[config.mk]
export PLATFORM = asap7
export DESIGN_NAME = slow_intr_gateway
export DESIGN_NICKNAME = d
export VERILOG_FILES = /design/src/rtl/slow_intr_gateway.sv
export SDC_FILE = /design/constraint.sdc
export NUM_CORES = 1
export LEC_CHECK = 0
export BUFFER_PORTS_ARGS = -buffer_cell BUFx2_ASAP7_75t_R
export CAP_MARGIN = 20
export CORE_AREA = 1.5 1.5 5.6 5.8
export CORNER = TC
export DETAILED_ROUTE_END_ITERATION = 10
export DIE_AREA = 0 0 7.1 7.3
export PLACE_DENSITY_LB_ADDON = 0.15
export SYNTH_ARGS = -nofsm -noshare
export SYNTH_HDL_FRONTEND = slang
export SYNTH_SLANG_ARGS = --single-unit
[constraint.sdc]
# times in ps, capacitances in fF
create_clock -name slow_clk -period 244 [get_ports slow_clk]
set_clock_uncertainty 20 [all_clocks]
set_input_delay 24.4 -clock slow_clk [delete_from_list [all_inputs] [get_ports slow_clk]]
set_output_delay 24.4 -clock slow_clk [all_outputs]
set_load 5 [all_outputs]
[src/rtl/slow_intr_gateway.sv]
// Edge-triggered interrupt gateway: each source walks IDLE -> PENDING -> IN_SERVICE
// under a claim/complete handshake, with one deferred edge and a sticky lost-edge flag.
module slow_intr_gateway #(
  parameter int INTR_WIDTH = 1,
  parameter int ID_WIDTH   = 5
) (
  input  logic                  slow_clk,
  input  logic                  slow_resetn,
  input  logic [INTR_WIDTH-1:0] slow_intr,
  input  logic [INTR_WIDTH-1:0] intr_mask,
  output logic                  irq,
  output logic                  claim_valid,
  output logic [ID_WIDTH-1:0]   claim_id,
  input  logic                  claim_ready,
  input  logic                  complete_valid,
  input  logic [ID_WIDTH-1:0]   complete_id,
  output logic [INTR_WIDTH-1:0] pending,
  output logic [INTR_WIDTH-1:0] in_service,
  output logic [INTR_WIDTH-1:0] overflow,
  input  logic [INTR_WIDTH-1:0] ovf_clr
);

  localparam logic [1:0] ST_IDLE = 2'd0;
  localparam logic [1:0] ST_PEND = 2'd1;
  localparam logic [1:0] ST_SERV = 2'd2;

  logic [INTR_WIDTH-1:0] req;

  assign req         = pending & intr_mask;
  assign claim_valid = |req;
  assign irq         = claim_valid;

  // NOTE: blocking assignments in always_comb; iterating downward lets the lowest index win.
  always_comb begin
    claim_id = '0;
    for (int i = INTR_WIDTH - 1; i >= 0; i--) begin
      if (req[i]) claim_id = ID_WIDTH'(i + 1);
    end
  end

  for (genvar i = 0; i < INTR_WIDTH; i++) begin : g_src
    logic [1:0] st_q, st_d;
    logic       def_q, def_d;
    logic       ovf_q, ovf_d, ovf_set;
    logic       prev_q;
    logic       rise;
    logic       claim_hit;
    logic       complete_hit;

    assign rise         = slow_intr[i] & ~prev_q;
    assign claim_hit    = claim_valid & claim_ready & (claim_id == ID_WIDTH'(i + 1));
    assign complete_hit = complete_valid & (complete_id == ID_WIDTH'(i + 1)) & (st_q == ST_SERV);

    // NOTE: every output of this block gets a default first, so no latch is inferred.
    always_comb begin
      st_d    = st_q;
      def_d   = def_q;
      ovf_set = 1'b0;
      case (st_q)
        ST_IDLE: if (rise) st_d = ST_PEND;
        ST_PEND: begin
          if (claim_hit) begin
            st_d  = ST_SERV;
            def_d = rise;
          end else if (rise) begin
            ovf_set = 1'b1;
          end
        end
        ST_SERV: begin
          if (complete_hit) begin
            def_d = 1'b0;
            if (def_q) begin
              st_d    = ST_PEND;
              ovf_set = rise;
            end else begin
              st_d = rise ? ST_PEND : ST_IDLE;
            end
          end else if (rise) begin
            if (def_q) ovf_set = 1'b1;
            else       def_d   = 1'b1;
          end
        end
        default: begin
          st_d  = ST_IDLE;
          def_d = 1'b0;
        end
      endcase
      ovf_d = ovf_set | (ovf_q & ~ovf_clr[i]);
    end

    // NOTE: prev resets to 1 so a line already high at reset release is not taken as an edge.
    always_ff @(posedge slow_clk or negedge slow_resetn) begin
      if (!slow_resetn) begin
        st_q   <= ST_IDLE;
        def_q  <= 1'b0;
        ovf_q  <= 1'b0;
        prev_q <= 1'b1;
      end else begin
        st_q   <= st_d;
        def_q  <= def_d;
        ovf_q  <= ovf_d;
        prev_q <= slow_intr[i];
      end
    end

    assign pending[i]    = (st_q == ST_PEND);
    assign in_service[i] = (st_q == ST_SERV);
    assign overflow[i]   = ovf_q;
  end

endmodule

==> metrics.yaml, run 1 <==
job:
  max_cap_violations: 0
detailed_routing:
  routed_wl_microns: 103
  firstDrtPassIters: 2
  wire_per_inst_microns: 1.10
  drt.antenna.violating_nets: 0
  vias: 391
  drc: 0
  drt_iter0_markers: 3
  wl_m2_microns: 33
  drt-vias-per-instance: 4.16
  wl_m4_microns: 10
  wl_m3_microns: 44
sta:
  max_freq_mhz: 4300
  finalCriticalPeriod_ps: 233
  rsz0062_at_grt: "false"
  tightest_slew_ps: 41.8
  setup_ws_ps: 11.3
  timing.final.crit_share_pct: 95.4
  tns_ps: 0
  hold_viol: 0
  finalSetupViolCount: 0
  relSlewSlack_pct: 86.9
  finalMaxSlewViolations: 0
  whs_ps: 4.05
die:
  ios: 22
  core_sq_um: 16.4
  die-area_sq_um: 51.8
  die_w_microns: 7.10
  core.rowCount: 15
  start_util_pct: 26.9
  dieHeight_microns: 7.30
power_and_ir_drop:
  combPwrFrac_pct: 53.4
  swShare_pct: 41.1
  switching_power_mw: 0.0576
  ir_drop_mv: 3.84
  internal-power_mw: 0.0826
  powerDensity_mw_per_mm2: 19700
  p_seq_share_pct: 28.4
  p_clk_share_pct: 18.2
  p_leak_nw: 4.50
placed_design:
  hpwlAfterDp_microns: 89.8
  portBuffers: 17
  gp_congestion: 0.492
  postPlaceCellArea_sq_um: 6.25
  preCtsSetupSlack_ps: 36.6
clock_tree:
  clk_latency_ps: 35
  clk_pin_slew_ps: 11
  cts_tree: "built"
  cts_htree_levels: 1
  post_cts_resized: 0
  cts_buffer_depth: 2
  numCtsBuffers: 3
  root_buffer: "BUFx2"
  tritoncts_num_sinks: 5
setup_path:
  worstSetupPathType: "reg2out"
  cp-end-kind: "output port"
  crit_required_ps: 200
  cp-start-kind: "register"
  worstPathMaxFanout: 5
  worstPathArrival_ps: 188
logic_synthesis:
  syn_area_sq_um: 4.42
  yosys.area_share.simple_pct: 16.5
  synth_area_per_cell_sq_um: 0.126
  synth_warnings: 1
  synth-seq-cells: 5
  postSynthCellCount: 35
  yosysUniqueCellTypes: 15
  synth-xor-area-share_pct: 0
  synthAdderAreaFrac_pct: 0
  synth_comb_area_leader: "compound AO/OA/AOI/OAI gates"
  synth_top_area_share_pct: 42.9
  synth_area_leaders: "DFFASRHQNx1 43%, BUFx2 9.9%, AO32x1 7.9%"
  synth_top_area_cell: "DFFASRHQNx1"
  synth.yosys.seq_area_share_pct: 42.9
  synth-compound-area-share_pct: 20.5
global_routing:
  track_usage_pct: 2.65
  grt_pass1_vias: 416
  grt_overflow_total: 0
  grt_pass1_wl_microns: 159
  grt_max_degree: 6
cells_and_area:
  fin_nets: 77
  diodes: 0
  final_cell_area_sq_um: 7.13
  drive_gt1_share_pct: 53.1
  utilization_pct: 43.5
  areaGrowthSynthToFinish_pct: 61.4
status:
  status: "completed"
worst_hold_path:
  hold_class: "in2reg"
worst max-delay path: stages (launching register included):
cell         delay [ps]
DFFASRHQNx1          70
INVx1                19
AND3x1               32
BUFx2                31
timing repair:
item | in CTS | in global routing
setup buffers | 0 | 0
endpoints found under the hold margin | 8 | 0
hold buffers | 8 | 0
layer usage:
layer  track usage [%]  part of all wire (%)  up-vias
M4                2.43                   9.7       13
M3                4.92                    43       32
M5                2.21                    15        0
M6                   0                     0        0
M1                   -                     -      159
M2                3.72                    32      187
M7                   0                     0        -
cells in the mapped netlist, drive strengths merged:
master     number
AND2            3
BUF             7
OA21            1
OR5             1
AO21            2
NAND2           3
AO22            2
DFFASRHQN       5
AO32            3
TIELO           1
AND3            1
INV             5
TIEHI           1
cell usage in the layout, fill, tap and decap left out:
cell and n:
BUFx2 29, INVx1 5, DFFASRHQNx1 5, TIEHIx1 5, TIELOx1 4, AND2x2 3
NAND2x1 3, AO32x1 3, AO21x1 2, AND3x1 1, AO22x1 1, OR5x1 1
OA21x2 1, AO22x2 1
final timing paths:
path,start,to,slack (ps),cells after the start
worst min-delay path,intr_mask,g_src[0].st_q[0]$_DFFE_PN0P_,4,3
worst max-delay path,g_src[0].st_q[0]$_DFFE_PN0P_,claim_valid,11,3
max in group asynchronous,slow_resetn,g_src[0].prev_q$_DFF_PN1_,168,4
min in group asynchronous,slow_resetn,g_src[0].st_q[1]$_DFFE_PN0P_,9,4
worst min register to register,overflow$_DFF_PN0_,overflow$_DFF_PN0_,48,2
worst max register to register,g_src[0].st_q[1]$_DFFE_PN0P_,g_src[0].def_q$_DFFE_PN0P_,35,4
layout make-up:
cell class / count / area, sq um
clock buffer: 4 / 0.292
fill: 94 / 9.27
inverter: 5 / 0.219
multi-input combinational: 16 / 1.63
sequential: 5 / 1.90
tap: 30 / 0.875
tie: 9 / 0.394
timing repair buffer: 25 / 1.82
flip-flops by register name (all words and copies together) (netlist names):
signal,cells
g_src.prev_q,1
overflow,1
g_src.st_q,2
g_src.def_q,1
cells by family after synthesis:
group                  Yosys count
AND/OR/NAND/NOR                  8
AO/OA/AOI/OAI                    8
other                            2
buffers and inverters           12
flip-flops                       5
metrics by stage:
| step | instances | power (mW) |
|---|---|---|
| finish | 94 | 0.140 |
| global route | 94 | 0.146 |
| CTS | 94 | 0.141 |
| detailed placement | 82 | 0.111 |
| global placement | 82 | 0.111 |
| floorplan | 42 | 0.102 |
power groups by stage:
stage	logic (mW)	clock network (mW)	registers (mW)
after floorplan	0.0630	0	0.0390
after global placement	0.0715	0	0.0398
after detailed placement	0.0710	0	0.0400
after CTS	0.0754	0.0259	0.0396
after global routing	0.0782	0.0277	0.0403
final	0.0749	0.0255	0.0398
(Power assumes the default switching activity.)
==> run 2: changes to the inputs <==
Settings changed: CTS_CLUSTER_DIAMETER set to 8, PLACE_DENSITY set to 0.6, PLACE_DENSITY_LB_ADDON 0.15 to unset.
==> metrics.yaml, run 2 (same netlist as run 1, synthesis figures left out) <==
setup_path:
  worstSetupPathType: "reg2out"
  worstPathMaxFanout: 5
  crit_chain: "INVx1 -> AND3x1 -> BUFx2"
  path_buf_inv: 2
  cp_slowest_stage_delay_ps: 70
  path_delay_family: "flip-flops"
  slowest_stage: "DFFASRHQNx1"
  crit_required_ps: 200
  cp-start-kind: "register"
  cp-end-kind: "output port"
  worstPathArrival_ps: 188
sta:
  timing.final.crit_share_pct: 95.3
  finalCriticalPeriod_ps: 232
  relSlewSlack_pct: 87.1
  whs_ps: 4.74
  rsz0062_at_grt: "false"
  finalMaxSlewViolations: 0
  hold_viol: 0
  tns_ps: 0
  tightest_slew_ps: 41.4
  max_freq_mhz: 4300
  finalSetupViolCount: 0
die:
  core_sq_um: 16.4
  core.rowCount: 15
  dieHeight_microns: 7.30
  start_util_pct: 26.9
  die-area_sq_um: 51.8
  ios: 22
  die_w_microns: 7.10
power_and_ir_drop:
  powerDensity_mw_per_mm2: 19700
  p_leak_nw: 4.50
  ir_drop_mv: 4.64
status:
  status: "completed"
cells_and_area:
  nFillCells: 109
  final_cell_area_sq_um: 7.13
  final_cell_mix: "29 x BUFx2, 5 x INVx1, 5 x DFFASRHQNx1, 5 x TIEHIx1, 4 x TIELOx1"
  regArea_sq_um: 1.90
  multi_input_area_sq_um: 1.63
  largest_reg_flops: 2
  diodes: 0
  fin_nets: 77
  drive_gt1_share_pct: 53.1
  layout_commonest_cell: "BUFx2"
  top_register: "g_src.st_q"
  areaGrowthSynthToFinish_pct: 61.4
clock_tree:
  clk_latency_ps: 35
  root_buffer: "BUFx2"
  cts_setup_buffers: 0
  tritoncts_num_sinks: 5
  clk_pin_slew_ps: 11
  numCtsBuffers: 3
  cts_tree: "built"
  cts_htree_levels: 1
  cts_buffer_depth: 2
placed_design:
  gp_congestion: 0.462
  hpwlAfterDp_microns: 94.2
  portBuffers: 17
  postPlaceCellArea_sq_um: 6.25
detailed_routing:
  vias: 396
  wire_per_inst_microns: 1.12
  drt.antenna.violating_nets: 0
  routed_wl_microns: 105
  drt_iter0_markers: 3
  drt-vias-per-instance: 4.21
  drc: 0
  firstDrtPassIters: 2
global_routing:
  grt_max_degree: 6
  grt_pass1_wl_microns: 166
  grt_pass1_vias: 437
  grt_overflow_total: 0
  track_usage_pct: 2.72
job:
  max_cap_violations: 0
worst_hold_path:
  hold_class: "in2reg"
==> run 2: cell counts in the layout (fill, tap and decap cells not counted) <==
No cell type changed its count.
==> run 2: report_power, final <==
part / switching (mW) / internal (mW)
clock network: 0.00941 / 0.0164
registers: 0.00657 / 0.0331
logic: 0.0421 / 0.0331
total: 0.0581 / 0.0826
==> run 2: tightest hold or removal path, cell delays in order <==
cell,delay (ps)
BUFx2,16
NAND2x1,11
AO32x1,21
==> run 2: final timing paths <==
check,from,end,slack [ps],cells past startpoint
worst max-delay path,g_src[0].st_q[0]$_DFFE_PN0P_,claim_id[0],12,3
max in group asynchronous,slow_resetn,g_src[0].prev_q$_DFF_PN1_,168,4
worst min register to register,g_src[0].prev_q$_DFF_PN1_,overflow$_DFF_PN0_,47,1
worst min-delay path,intr_mask,g_src[0].st_q[0]$_DFFE_PN0P_,5,3
worst max register to register,g_src[0].st_q[1]$_DFFE_PN0P_,g_src[0].def_q$_DFFE_PN0P_,34,4
min in group asynchronous,slow_resetn,g_src[0].st_q[1]$_DFFE_PN0P_,9,4
==> run 2: area by class of cell <==
cell class	instances	share of cell area (%)
tie	9	5.52
clock buffer	4	4.09
inverter	5	3.07
multi-input combinational	16	22.9
sequential	5	26.6
timing repair buffer	25	25.6
tap	30	12.3
==> run 2: per-stage QoR <==
stage               power (mW)  setup slack (ps)  cells  utilization [%]
detailed placement       0.111              36.9     82             38.1
global placement         0.111              36.9     82             38.1
floorplan                0.102              16.5     42                -
CTS                      0.141              10.8     94             43.5
finish                   0.141              11.5     94             43.5
global route             0.146              5.92     94             43.5
==> run 2: what timing repair did <==
item	CTS	global route
hold buffers	8	0
gates resized for setup	0	0
endpoints found under the hold margin	8	0
==> run 2: per-layer routing <==
layer  vias up  global-route usage, %  routed length [microns]
M2         195                   3.52                       32
M7           -                      0                        0
M5           0                   1.78                       12
M3          26                   5.74                       51
M1         159                      -                        -
M6           0                      0                        0
M4          16                   2.43                        8
==> run 3: changes to the inputs <==
Clock period 244 ps to 260 ps, I/O delays scaled along.
==> metrics.yaml, run 3 (same netlist as run 1, synthesis figures left out) <==
setup_path:
  cp-end-kind: "output port"
  worstPathArrival_ps: 187
  worstSetupPathType: "reg2out"
  cp-start-kind: "register"
  cp-startpoint: "g_src[0].st_q[0]$_DFFE_PN0P_"
  r2r-start: "g_src[0].st_q[1]$_DFFE_PN0P_"
  crit_required_ps: 214
  worstPathMaxFanout: 5
  r2r_slack_ps: 51
  r2r-end: "g_src[0].def_q$_DFFE_PN0P_"
  r2r_cells: 4
  endpoint: "claim_id[0]"
detailed_routing:
  firstDrtPassIters: 2
  wire_per_inst_microns: 1.10
  routed_wl_microns: 101
  drt.antenna.violating_nets: 0
  drt-vias-per-instance: 4.25
  drc: 0
  vias: 391
  drt_iter0_markers: 9
clock_tree:
  post_cts_resized: 0
  cts_setup_buffers: 0
  numCtsBuffers: 3
  ctsHoldBuffers: 6
  cts_buffer_depth: 2
  cts_tree: "built"
  cts_htree_levels: 1
  tritoncts_num_sinks: 5
  clk_pin_slew_ps: 12
  root_buffer: "BUFx2"
  clk_latency_ps: 35
cells_and_area:
  fin_nets: 75
  layout_commonest_cell: "BUFx2"
  drive_gt1_share_pct: 51.6
  top_register: "g_src.st_q"
  final_cell_mix: "27 x BUFx2, 5 x INVx1, 5 x DFFASRHQNx1, 5 x TIEHIx1, 4 x TIELOx1"
  largest_reg_flops: 2
  diodes: 0
  final_cells: 92
  areaGrowthSynthToFinish_pct: 58.1
  nFillCells: 105
  multi_input_area_sq_um: 1.63
  regArea_sq_um: 1.90
sta:
  setup_ws_ps: 26.6
  relSlewSlack_pct: 87.1
  finalSetupViolCount: 0
  finalMaxSlewViolations: 0
  max_freq_mhz: 4280
  finalCriticalPeriod_ps: 233
  timing.final.crit_share_pct: 89.8
  tns_ps: 0
  tightest_slew_ps: 41.4
  rsz0062_at_grt: "false"
  hold_viol: 0
placed_design:
  gp_congestion: 0.463
  portBuffers: 17
  dp.cells: 82
  hpwlAfterDp_microns: 92.8
  preCtsSetupSlack_ps: 53.2
die:
  die-area_sq_um: 51.8
  dieHeight_microns: 7.30
  start_util_pct: 26.9
  die_w_microns: 7.10
  core_sq_um: 16.4
  core.rowCount: 15
  ios: 22
power_and_ir_drop:
  internal-power_mw: 0.0756
  p_leak_nw: 4.34
  ir_drop_mv: 3.95
  swShare_pct: 41.4
  p_clk_share_pct: 18.7
  powerDensity_mw_per_mm2: 18400
  switching_power_mw: 0.0533
  combPwrFrac_pct: 52.5
  p_seq_share_pct: 28.8
global_routing:
  track_usage_pct: 2.66
  grt_pass1_wl_microns: 165
  grt_max_degree: 6
  grt_overflow_total: 0
  grt_pass1_vias: 426
job:
  max_cap_violations: 0
status:
  status: "completed"
worst_hold_path:
  hold_class: "in2reg"
==> run 3: cell types whose count changed in the layout (fill, tap and decap cells not counted) <==
cell / change
BUFx2: -2
==> run 3: routing by layer <==
layer / wire [microns] / up-vias / track usage [%] / share of wire (%)
M7: 0 / - / 0 / 0
M4: 6 / 16 / 2.03 / 5.9
M2: 33 / 192 / 4.08 / 33
M1: - / 155 / - / -
M5: 15 / 0 / 2.21 / 15
M6: 0 / 0 / 0 / 0
M3: 46 / 28 / 4.98 / 46
==> run 3: metrics by stage <==
step / power (mW) / util, % / instance area [sq um] / hold WS (ps)
detailed placement: 0.104 / 38.1 / 6.25 / 2.62
global route: 0.134 / 42.6 / 6.98 / 0.465
CTS: 0.130 / 42.6 / 6.98 / 0.356
finish: 0.129 / 42.6 / 6.98 / 1.07
floorplan: 0.0957 / - / 4.72 / -20.7
global placement: 0.104 / 38.1 / 6.25 / 3.11
==> run 3: worst min-delay path by stage <==
stage / to / cells after the start / slack, ps / startpoint
2_1_floorplan: g_src[0].prev_q$_DFF_PN1_ / 0 / -21 / slow_resetn
3_3_place_gp: g_src[0].st_q[1]$_DFFE_PN0P_ / 1 / 3 / slow_resetn
3_5_place_dp: g_src[0].st_q[1]$_DFFE_PN0P_ / 1 / 3 / slow_resetn
4_1_cts: g_src[0].st_q[1]$_DFFE_PN0P_ / 2 / 0.4 / claim_ready
5_1_grt: g_src[0].st_q[1]$_DFFE_PN0P_ / 2 / 0.5 / claim_ready
6_report: g_src[0].st_q[1]$_DFFE_PN0P_ / 2 / 1 / claim_ready
==> run 3: final cells by class <==
cell class,instances,share of cell area [%]
Sequential cell,5,27.1
Timing Repair Buffer,23,24.0
Multi-Input combinational cell,16,23.4
Tap cell,30,12.5
Tie cell,9,5.64
Clock buffer,4,4.18
Inverter,5,3.13
==> run 3: power by group through the flow <==
stage               Clock (mW)  Sequential [mW]  Combinational (mW)
finish                  0.0241           0.0371              0.0676
global route            0.0257           0.0377              0.0706
global placement             0           0.0372              0.0667
detailed placement           0           0.0376              0.0666
CTS                     0.0245           0.0372              0.0683
floorplan                    0           0.0366              0.0591
==> run 3: critical path, stage by stage (launching register included) <==
cell and delay [ps]:
DFFASRHQNx1 70, INVx1 19, AND3x1 31, BUFx2 31
